<file path="config.mk">
export PLATFORM = asap7
export DESIGN_NAME = sipo_frame_ctrl
export DESIGN_NICKNAME = d
export VERILOG_FILES = /design/src/rtl/sipo_frame_ctrl.sv
export SDC_FILE = /design/constraint.sdc
export NUM_CORES = 1
export LEC_CHECK = 0
export ABC_AREA = 1
export ABC_CLOCK_PERIOD_IN_PS = 190
export BUFFER_PORTS_ARGS = -buffer_cell BUFx2_ASAP7_75t_R
export CORE_MARGIN = 1.2
export CORE_UTILIZATION = 30
export CORNER = TC
export CTS_CLUSTER_DIAMETER = 10
export CTS_CLUSTER_SIZE = 20
export DETAILED_ROUTE_END_ITERATION = 16
export PLACE_DENSITY = 0.49
export SETUP_SLACK_MARGIN = 15.0
export SYNTH_ARGS = -nofsm -noshare
export SYNTH_HDL_FRONTEND = slang
export SYNTH_SLANG_ARGS = --single-unit
</file>
<file path="constraint.sdc">
# times in ps, capacitances in fF
create_clock -name clk -period 190 [get_ports clk]
set_clock_uncertainty 10 [all_clocks]
set_input_delay 19 -clock clk [delete_from_list [all_inputs] [get_ports clk]]
set_output_delay 19 -clock clk [all_outputs]
set_load 2 [all_outputs]
</file>
<file path="src/rtl/sipo_frame_ctrl.sv">
// Serial-to-parallel framing controller.
// Waits for a start bit, shifts WIDTH data bits LSB-first and checks the stop bit.
// Each good word goes to a one-entry valid/ready output buffer.
// Framing errors are reported as a one-cycle pulse. Words dropped on a full buffer raise a sticky overrun flag.
module sipo_frame_ctrl #(
    parameter int WIDTH = 4,
    parameter int CNT_W = $clog2(WIDTH)
) (
    input  logic             clk,
    input  logic             rst,
    input  logic             bit_en,
    input  logic             s_in,
    output logic [WIDTH-1:0] p_data,
    output logic             p_valid,
    input  logic             p_ready,
    output logic             frame_err,
    output logic             overrun,
    input  logic             clr_err,
    output logic             busy
);

    // Counter value reached while the last data bit is being sampled
    localparam logic [CNT_W-1:0] LAST_CNT = CNT_W'(WIDTH - 1);

    typedef enum logic [1:0] {
        IDLE = 2'b00,
        DATA = 2'b01,
        STOP = 2'b10
    } state_t;

    state_t           r_state;
    state_t           w_nextState;
    logic [CNT_W-1:0] r_cnt;
    logic [WIDTH-1:0] r_shift;
    logic [WIDTH-1:0] r_pData;
    logic             r_pValid;
    logic             r_frameErr;
    logic             r_overrun;
    logic             r_busy;

    logic             w_startSeen;
    logic             w_shiftEn;
    logic             w_stopSample;
    logic             w_accept;
    logic             w_bufFree;
    logic             w_load;
    logic             w_drop;
    logic             w_frameErrSet;

    // The consumer takes the held word whenever valid meets ready.
    // The buffer can take a new word if it is empty or is being emptied in this same cycle.
    assign w_accept      = r_pValid && p_ready;
    assign w_bufFree     = !r_pValid || p_ready;
    assign w_load        = w_stopSample && s_in && w_bufFree;
    assign w_drop        = w_stopSample && s_in && !w_bufFree;
    assign w_frameErrSet = w_stopSample && !s_in;

    // State register
    always_ff @(posedge clk) begin
        if (rst) begin
            r_state <= IDLE;
        end else begin
            r_state <= w_nextState;
        end
    end

    // Next-state logic; the FSM only moves on sample strobes
    always_comb begin
        w_nextState  = r_state;
        w_startSeen  = 1'b0;
        w_shiftEn    = 1'b0;
        w_stopSample = 1'b0;
        case (r_state)
            IDLE: begin
                if (bit_en && !s_in) begin
                    w_startSeen = 1'b1;
                    w_nextState = DATA;
                end
            end
            DATA: begin
                if (bit_en) begin
                    w_shiftEn = 1'b1;
                    if (r_cnt == LAST_CNT) begin
                        w_nextState = STOP;
                    end
                end
            end
            STOP: begin
                if (bit_en) begin
                    w_stopSample = 1'b1;
                    w_nextState  = IDLE;
                end
            end
            default: begin
                w_nextState = IDLE;
            end
        endcase
    end

    // Data bit counter, restarted by each start bit
    always_ff @(posedge clk) begin
        if (rst) begin
            r_cnt <= '0;
        end else if (w_startSeen) begin
            r_cnt <= '0;
        end else if (w_shiftEn) begin
            r_cnt <= r_cnt + CNT_W'(1);
        end
    end

    // Shift register: new bits enter at the top, so the first bit ends up at bit 0
    always_ff @(posedge clk) begin
        if (rst) begin
            r_shift <= '0;
        end else if (w_shiftEn) begin
            r_shift <= {s_in, r_shift[WIDTH-1:1]};
        end
    end

    // One-entry output buffer; a load wins over an accept in the same cycle
    always_ff @(posedge clk) begin
        if (rst) begin
            r_pData  <= '0;
            r_pValid <= 1'b0;
        end else if (w_load) begin
            r_pData  <= r_shift;
            r_pValid <= 1'b1;
        end else if (w_accept) begin
            r_pValid <= 1'b0;
        end
    end

    // Framing error pulse lasts exactly one cycle after a bad stop sample
    always_ff @(posedge clk) begin
        if (rst) begin
            r_frameErr <= 1'b0;
        end else begin
            r_frameErr <= w_frameErrSet;
        end
    end

    // Sticky overrun; a new drop takes priority over a clear request
    always_ff @(posedge clk) begin
        if (rst) begin
            r_overrun <= 1'b0;
        end else if (w_drop) begin
            r_overrun <= 1'b1;
        end else if (clr_err) begin
            r_overrun <= 1'b0;
        end
    end

    // Busy is registered alongside the state so it tracks the state exactly
    always_ff @(posedge clk) begin
        if (rst) begin
            r_busy <= 1'b0;
        end else begin
            r_busy <= (w_nextState != IDLE);
        end
    end

    assign p_data    = r_pData;
    assign p_valid   = r_pValid;
    assign frame_err = r_frameErr;
    assign overrun   = r_overrun;
    assign busy      = r_busy;

endmodule

</file>
==> run metrics, run 1 <==
status finished with violations; failing checks negative setup slack; Hold/Removal Path Class in2reg; drt pass-1 iters 1; register area 4.69 µm²; worst setup margin -4.37 ps; clock-pin transition on the worst setup and hold timing paths 30 ps; Max Buffers Root-to-Sink 2; Core Rows 22; Area Growth Syn to Fin 36.6%; IO Pins 14; Final min period 194 ps; clock root cell BUFx2; cells after synthesis 83; share of layout cells above drive strength 1 45.5%; Sw Pwr 48.4 µW; multi-input combinational cell area 5.93 µm²; H-tree level count 1; Flop pwr share 56.3%; Worst Tran Pin Value 60.7 ps; Critical Path AT 217 ps; sequential fraction of the synthesis area 41.7%; core region area 35.9 µm²; Worst VDD drop 2.83 mV; Reg2Reg Depth 5; first-pass GRT wire length 292 µm; DR vias 740; static leakage 0.0140 µW; max_cap viols 0; final slew viol count 0; detailed placement HPWL 139 µm; via-per-instance ratio 4.74; Post-Route WL 172 µm; CTS tree done; fmax 5140 MHz; Gate power share 12.0%; die area 72.4 µm²; fin util 42.6%; grt ovf 0; worst relative slew slack 81.0%; width of the chip 8.51 µm; Switching Share 25.9%; I/O Buffers 13; Cell Pwr Density 12200 nW/µm²; Fin. Hold Viols 0; Final period util 102%; Synth Cell Area 11.2 µm²; data required time of the critical path 213 ps; Clk pwr share 31.7%; synthesized area per cell 0.135 µm²; Setup crit end kind register; diode count 0; YS warnings 1; Yosys reg bits 16; final net count 119; starting density of the core 31.2%; Tot Pwr 187 µW; DRC Markers 0; Startpoint Class register; Finish-stage setup viols 7; RSZ-0062 raised after global routing true; hold depth 3; Synth cell types 21; TritonCTS buffer count 3; clock sinks 16; Placer Congestion 0.475; WS Path Type reg2reg; initial DRC count 0; largest net degree at the start of global routing 11; total global-route track usage 3.32%; vias in the first global route 740; final setup TNS -24.7 ps; filler cell count 204; Place WS -10.5 ps; clock latency on the worst-skew pair 44 ps; Die Height 8.51 µm; Internal 138 µW; drt wl/cell 1.10 µm; Net Count, Synth 89; CP max FO 6; remaining antenna violation count 0
[metrics by stage]
stage                     instance area (µm²)  cells  hold slack [ps]
final                                    15.3    156             1.40
after global routing                     15.3    156             1.47
after CTS                                15.0    155             1.18
after detailed placement                 14.1    147             38.9
after global placement                   14.1    147             38.4
after floorplan                          11.2     83             18.2
[path summary, 6_finish.rpt]
kind                   start    endpoint  slack [ps]
setup reg to reg  r_state[1]   p_data[3]          -4
hold / removal          s_in   frame_err           1
setup / recovery  r_state[1]   p_data[3]          -4
hold reg to reg   r_shift[0]  r_shift[0]          43
[layout make-up]
class | count | area share, %
clock buffers | 4 | 2.19
inverters | 18 | 5.72
multi-input cells | 48 | 38.8
flip-flops and latches | 16 | 30.7
well taps | 44 | 8.39
repair buffers | 26 | 14.2
[cells in the final DEF (no fill, tap or decap), drive strengths merged]
| cell | netlist | routed |
|---|---|---|
| NOR3 | 2 | 2 |
| OAI21 | 5 | 5 |
| AOI21 | 11 | 11 |
| INV | 18 | 18 |
| AND2 | 2 | 2 |
| OR2 | 1 | 1 |
| NOR2 | 8 | 8 |
| XNOR2 | 1 | 1 |
| NAND2 | 6 | 6 |
| AND3 | 2 | 2 |
| OR3 | 1 | 1 |
| BUF | 1 | 30 |
| DFFHQN | 16 | 16 |
| OA21 | 1 | 1 |
| AO21 | 4 | 4 |
| NAND3 | 4 | 4 |
[per-layer routing]
layer	track usage [%]	up-vias	wire (µm)	part of all wire, %
M1	-	314	-	-
M2	6.57	394	68	40
M3	6.40	20	83	48
M4	1.30	12	9	5.2
M5	2.04	0	11	6.4
M6	0	0	0	0
M7	0	-	0	0
[cell usage after synthesis, drive strengths merged]
cell | count | area share [%]
NOR3 | 2 | 2.9
NAND2 | 6 | 6.3
AOI21 | 11 | 11
OR2 | 1 | 0.78
AO21 | 4 | 3.1
AND3 | 2 | 1.7
NOR2 | 8 | 7.8
AND2 | 2 | 2.1
XNOR2 | 1 | 1.6
OR3 | 1 | 0.78
OA21 | 1 | 0.91
DFFHQN | 16 | 42
NAND3 | 4 | 5.7
INV | 18 | 7.4
BUF | 1 | 0.65
OAI21 | 5 | 5.2
[worst max-delay path: stages (launching register included)]
cell and delay (ps):
DFFHQNx2 77, BUFx3 28, NOR3x1 16, BUFx6f 25, NAND3x1 12, AOI21x1 13
[sequential cells by signal (all words and copies together), names as in the netlist]
name / count
overrun: 1
p_valid: 1
r_shift: 4
p_data: 4
busy: 1
r_cnt: 2
r_state: 2
frame_err: 1
[power groups by stage]
stage / Sequential, µW / Combinational [µW] / Clock, µW
after floorplan: 110 / 13.1 / 0
after global placement: 109 / 19.8 / 0
after detailed placement: 110 / 19.9 / 0
after CTS: 105 / 22.1 / 60.3
after global routing: 105 / 23.8 / 64.3
final: 105 / 22.5 / 59.1
[what timing repair did]
item / 4_1_cts / 5_1_grt
setup buffers: 2 / 0
pin swaps: 9 / 5
resized for setup: 3 / 5
hold endpoints to repair: 4 / 1
endpoints found under the setup margin: 16 / 19
hold buffers: 2 / 1
gates cloned: 0 / 0
[cell families (layout without fill, tap and decap cells)]
| family | Yosys count | count (layout) | share of synthesized area (%) |
|---|---|---|---|
| AOI/OAI and AO/OA | 21 | 21 | 20.7 |
| xor gates and xnor gates | 1 | 1 | 1.56 |
| buffers and inverters | 19 | 48 | 8.07 |
| DFF | 16 | 16 | 41.7 |
| and+or+nand+nor | 26 | 26 | 28.0 |
(Power assumes the default switching activity.)
==> run 2: changes to the inputs <==
--- a/config.mk
+++ b/config.mk
@@ -8,7 +8,7 @@
 export ABC_AREA = 1
 export ABC_CLOCK_PERIOD_IN_PS = 190
 export BUFFER_PORTS_ARGS = -buffer_cell BUFx2_ASAP7_75t_R
-export CORE_MARGIN = 1.2
+export CORE_MARGIN = 1
 export CORE_UTILIZATION = 30
 export CORNER = TC
 export CTS_CLUSTER_DIAMETER = 10
==> run 2 against run 1 <==
Compared with the run above: the flow still finishes with violations (negative setup slack); cell count is 0.64% higher; worst setup slack worse by 1.6 ps; hold slack better by 3.4 ps; largest power group unchanged; first-iteration DRC count grew 5; sequential power barely moved.
==> run metrics, run 2 (synthesized netlist as in run 1, its figures left out) <==
status finished with violations; failing checks negative setup slack; CTS tree done; I/O Buffers 13 (unchanged); Finished Cell Area 15.3 µm² (unchanged); Fin. Hold Viols 0 (unchanged); CP max FO 6 (unchanged); Critical-path top delay cell DFFHQNx2; DR vias 706 (-4.6%); Worst R2R Setup Slack -6 ps (-2 ps); last element of the critical path p_data[0]; Internal 138 µW (-0.12%); starting density of the core 31.2% (unchanged); commonest non-fill, non-tap cell in the layout BUFx2; largest net degree at the start of global routing 11 (unchanged); grt ovf 0 (unchanged); static leakage 0.0138 µW (-1.4%); Crit. path cell count 5 (unchanged); Startpoint Class register; H-tree level count 1 (unchanged); Final min period 196 ps (+1.58 ps); clock root cell BUFx2; Critical Path AT 217 ps (about the same); Worst Tran Pin Value 73.1 ps (+12.4 ps); Crit path max-delay family flip-flops; final net count 120 (+0.84%); Worst VDD drop 2.68 mV (-5.4%); source of the critical timing path r_state[1]; filler cell count 209 (+2.5%); final slew viol count 0 (unchanged); vias in the first global route 732 (-1.1%); clock sinks 16 (unchanged); crit path cell chain BUFx3 > NOR3x1 > BUFx6f > NAND3x1 > AOI21x1; M3 wire length 87 µm (+4.8%); most frequent cells in the layout BUFx2, INVx1, DFFHQNx1, AOI21x1, BUFx3; Gate power share 12.0% (about the same); multi-input combinational cell area 5.95 µm² (+0.25%); core region area 35.9 µm² (unchanged); Switching Share 25.5% (-0.45 points); clock latency on the worst-skew pair 44 ps (about the same); WS Path Type reg2reg; Reg-to-Reg End p_data[0]; register area 4.69 µm² (unchanged); width of the chip 8.11 µm (-4.7%); Area Growth Syn to Fin 36.6% (unchanged); RSZ-0062 raised after global routing true; die area 65.8 µm² (-9.2%); Die Height 8.11 µm (-4.7%); first-pass GRT wire length 308 µm (+5.5%); Flop pwr share 56.7% (+0.4 points); data required time of the critical path 211 ps (about the same); Max Buffers Root-to-Sink 2 (unchanged); Setup crit end kind register; total global-route track usage 3.77% (+0.45 points); max_cap viols 0 (unchanged); Final period util 103% (+0.83 points); via-per-instance ratio 4.50 (-5.2%); Area after DPL 14.1 µm² (unchanged); Crit path largest cell delay 78 ps (about the same); TritonCTS buffer count 3 (unchanged); Hold/Removal Path Class in2reg; Reg2Reg Depth 5 (unchanged); share of layout cells above drive strength 1 43.4% (-2.2 points); worst setup margin -5.95 ps (-1.58 ps); Cell Pwr Density 12100 nW/µm² (-0.72%); worst r2r src r_state[1]; DRC Markers 0 (unchanged); fmax 5100 MHz (-0.81%); drt pass-1 iters 3 (+2); worst relative slew slack 77.2% (-3.9 points); Finish-stage setup viols 8 (+1); diode count 0 (unchanged); DR top layer M5; Placer Congestion 0.458 (-3.6%); drt wl/cell 1.08 µm (-2.4%); M4 Routed Length 5 µm (-44%); Sw Pwr 47.2 µW (-2.5%); Clk pwr share 31.3% (-0.4 points); clock-pin transition on the worst setup and hold timing paths 30 ps (about the same); hold_ws 4.79 ps (+3.39 ps); Core Rows 22 (unchanged); IO Pins 14 (unchanged); detailed placement HPWL 137 µm (-1.7%); Worst Path Buf+Inv 2 (unchanged); initial DRC count 5 (+5); remaining antenna violation count 0 (unchanged); Post-Route WL 169 µm (-1.7%); M2 WL 65 µm (-4.4%)
==> run 2: cell count changes in the layout (fill, tap and decap cells not counted), sizes merged <==
cell	change
BUF	+1
==> run 2: worst register-to-register path, stage delays in order (launching register included) <==
cell      delay [ps]
DFFHQNx2          78
BUFx3             28
NOR3x1            16
BUFx6f            25
NAND3x1           13
AOI21x1           13
==> run 2: layer usage <==
metal  up-vias  track usage [%]
M1         315                -
M2         358             7.11
M3          19             7.58
M4          14             1.37
M5           0             2.49
M6           0                0
M7           -                0
==> run 2: layout make-up <==
type | count | area share (%)
multi-input combinational | 48 | 38.9
timing repair buffer | 27 | 14.3
tap | 44 | 8.39
clock buffer | 4 | 2.19
inverter | 18 | 5.53
sequential | 16 | 30.7
==> run 2: stage by stage <==
| stage | std cells | worst slack [ps] | power, µW | setup TNS, ps | util (%) |
|---|---|---|---|---|---|
| 6_report | 157 | -5.95 | 185 | -28.7 | 42.6 |
| 5_1_grt | 157 | -11.2 | 191 | -91.9 | 42.6 |
| 4_1_cts | 157 | -4.53 | 188 | -24.1 | 42.2 |
| 3_5_place_dp | 147 | -10.0 | 129 | -48.3 | 39.4 |
| 3_3_place_gp | 147 | -10.7 | 129 | -41.1 | 39.4 |
| 2_1_floorplan | 83 | -4.42 | 123 | -21.0 | - |
==> run 2: power groups by stage <==
stage | sequential (µW) | clock (µW) | combinational [µW]
2_1_floorplan | 110 | 0 | 13.1
3_5_place_dp | 110 | 0 | 19.7
5_1_grt | 105 | 62.8 | 23.5
4_1_cts | 105 | 60.8 | 22.4
3_3_place_gp | 110 | 0 | 19.8
6_report | 105 | 58.0 | 22.3
==> run 2: worst min path at each step <==
stage / cells after the start / endpoint / slack (ps) / start
6_report: 4 / r_state[0] / 5 / bit_en
4_1_cts: 4 / r_state[0] / 3 / bit_en
3_5_place_dp: 3 / overrun / 39 / clr_err
2_1_floorplan: 2 / r_shift[0] / 18 / rst
5_1_grt: 3 / busy / 4 / rst
3_3_place_gp: 3 / overrun / 38 / clr_err
==> run 2: what timing repair did <==
item                       CTS  global route
setup buffers                2             0
pin swaps                    6             8
hold buffers                 4             0
gates resized for setup      3             2
hold endpoints to repair     5             0
setup endpoints to repair   16            17
==> run 3: changes to the inputs <==
--- a/config.mk
+++ b/config.mk
@@ -6,15 +6,17 @@
 export NUM_CORES = 1
 export LEC_CHECK = 0
 export ABC_AREA = 1
-export ABC_CLOCK_PERIOD_IN_PS = 190
 export BUFFER_PORTS_ARGS = -buffer_cell BUFx2_ASAP7_75t_R
+export CELL_PAD_IN_SITES_DETAIL_PLACEMENT = 2
+export CELL_PAD_IN_SITES_GLOBAL_PLACEMENT = 2
 export CORE_MARGIN = 1
 export CORE_UTILIZATION = 30
 export CORNER = TC
 export CTS_CLUSTER_DIAMETER = 10
 export CTS_CLUSTER_SIZE = 20
 export DETAILED_ROUTE_END_ITERATION = 16
-export PLACE_DENSITY = 0.49
+export MAX_ROUTING_LAYER = M5
+export PLACE_DENSITY = 0.68
 export SETUP_SLACK_MARGIN = 15.0
 export SYNTH_ARGS = -nofsm -noshare
 export SYNTH_HDL_FRONTEND = slang
==> run 3 against run 2 <==
Compared with the run above: the run still ends with negative setup slack unresolved; routed wire length increased by 13%; hold slack got worse by 2.5 ps; global-route usage increased by 1.7 points; critical path type unchanged; largest cell class unchanged; highest routed layer unchanged.
==> run metrics, run 3 (synthesized netlist as in run 1, its figures left out) <==
status finished with violations; failing checks negative setup slack; worst relative slew slack 76.4% (-0.76 points); filler cell count 221 (+5.7%); CTS tree done; Hold/Removal Path Class in2reg; RSZ-0062 raised after global routing true; Critical Path AT 223 ps (+6 ps); Cell Pwr Density 12600 nW/µm² (+4.2%); DRC Markers 0 (unchanged); DR vias 721 (+2.1%); die area 65.8 µm² (unchanged); clock root cell BUFx2; M3 Usage GRT 8.54% (+0.97 points); starting density of the core 31.2% (unchanged); total global-route track usage 5.44% (+1.7 points); global routing usage on M4 1.56% (+0.19 points); detailed placement HPWL 163 µm (+19%); Setup crit end kind register; Worst VDD drop 2.99 mV (+12%); register area 4.69 µm² (unchanged); diode count 0 (unchanged); via-per-instance ratio 4.68 (+4.1%); clock latency on the worst-skew pair 44 ps (about the same); fmax 5070 MHz (-0.71%); drt pass-1 iters 2 (-1); CP max FO 7 (+1); Tot Pwr 185 µW (about the same); TritonCTS buffer count 3 (unchanged); grt ovf 0 (unchanged); Area Growth Syn to Fin 31.1%; Placer Congestion 0.479 (+4.6%); fin util 40.9% (-1.7 points); Area after DPL 14.0 µm² (-1.0%); width of the chip 8.11 µm (unchanged); crit path cell chain NAND2x2 > NOR2x2 > NAND2x1 > AND3x2; final non-filler cell total 154 (-1.9%); WS Path Type reg2reg; GR peak layer M3; Finish-stage setup viols 11 (+3); IO Pins 14 (unchanged); remaining antenna violation count 0 (unchanged); Startpoint Class register; Final min period 197 ps (+1.40 ps); commonest non-fill, non-tap cell in the layout BUFx2; final slew viol count 0 (unchanged); largest net degree at the start of global routing 12 (+1); final net count 117 (-2.5%); worst setup margin -7.35 ps (-1.40 ps); Final period util 104% (+0.74 points); max_cap viols 0 (unchanged); multi-input combinational cell area 5.63 µm² (-5.4%); Worst Tran Pin Value 75.5 ps (+2.42 ps); drt wl/cell 1.24 µm (+15%); I/O Buffers 13 (unchanged); Crit path largest cell delay 79 ps (+2 ps); share of layout cells above drive strength 1 40.0% (-3.4 points); clock-pin transition on the worst setup and hold timing paths 29 ps (about the same); first-pass GRT wire length 347 µm (+13%); H-tree level count 1 (unchanged); most frequent cells in the layout BUFx2, INVx1, DFFHQNx1, AOI21x1, BUFx3; Max Buffers Root-to-Sink 2 (unchanged); Core Rows 22 (unchanged); data required time of the critical path 216 ps (+4 ps); initial DRC count 10 (+5); vias in the first global route 768 (+4.9%); clock sinks 16 (unchanged); M2 usage 8.09% (+0.98 points); Fin. Hold Viols 0 (unchanged); core region area 35.9 µm² (unchanged); Post-Route WL 191 µm (+13%); Finished Cell Area 14.7 µm² (-4.0%); Critical-path top delay cell DFFHQNx2; static leakage 0.0129 µW (-6.3%); Die Height 8.11 µm (unchanged); Placed Cells incl. Taps 146 (-0.68%)
[run 3: changes by cell type in the layout (fill, tap and decap cells not counted), sizes merged]
cell,previous run,this run
BUF,31,28
[run 3: layout make-up]
class / count / share of cell area (%)
sequential: 16 / 32.0
timing repair buffer: 24 / 12.8
clock buffer: 4 / 2.28
multi-input combinational: 48 / 38.3
inverter: 18 / 5.86
tap: 44 / 8.74
[run 3: critical path, delay by kind of cell, from the launching register on]
family | cells | cell delay [ps]
simple gates | 4 | 98
flops | 1 | 79
[run 3: final timing paths]
path	start	endpoint	slack, ps	cells past startpoint
max	r_state[1]	r_cnt[1]	-7	4
min	s_in	frame_err	2	3
max reg2reg	r_state[1]	r_cnt[1]	-7	4
min reg2reg	r_shift[0]	r_shift[0]	43	1
[run 3: per-layer routing]
layer / share of wire, % / wire length [µm]
M2: 39 / 74
M3: 52 / 100
M4: 3.1 / 6
M5: 5.2 / 10
M6: 0 / 0
M7: 0 / 0
[run 3: timing repair]
item	in CTS	in global routing
setup buffers	1	0
setup endpoints to repair	17	19
endpoints found under the hold margin	5	1
pin swaps	3	3
gates resized for setup	1	2
hold buffers	2	1
[run 3: where the power goes]
part           switching [µW]  internal [µW]  total [µW]
registers                2.55            103         105
clock network            32.9           25.9        58.8
logic                    12.2           9.28        21.5
[run 3: stage by stage]
stage          setup WS [ps]  hold slack, ps  setup TNS [ps]
3_5_place_dp           -11.3            39.2           -78.8
6_report               -7.35            2.28           -53.1
2_1_floorplan          -4.42            18.2           -21.0
4_1_cts                -9.10           0.259           -77.5
3_3_place_gp           -10.9            38.2           -45.1
5_1_grt                -14.8            2.01            -155
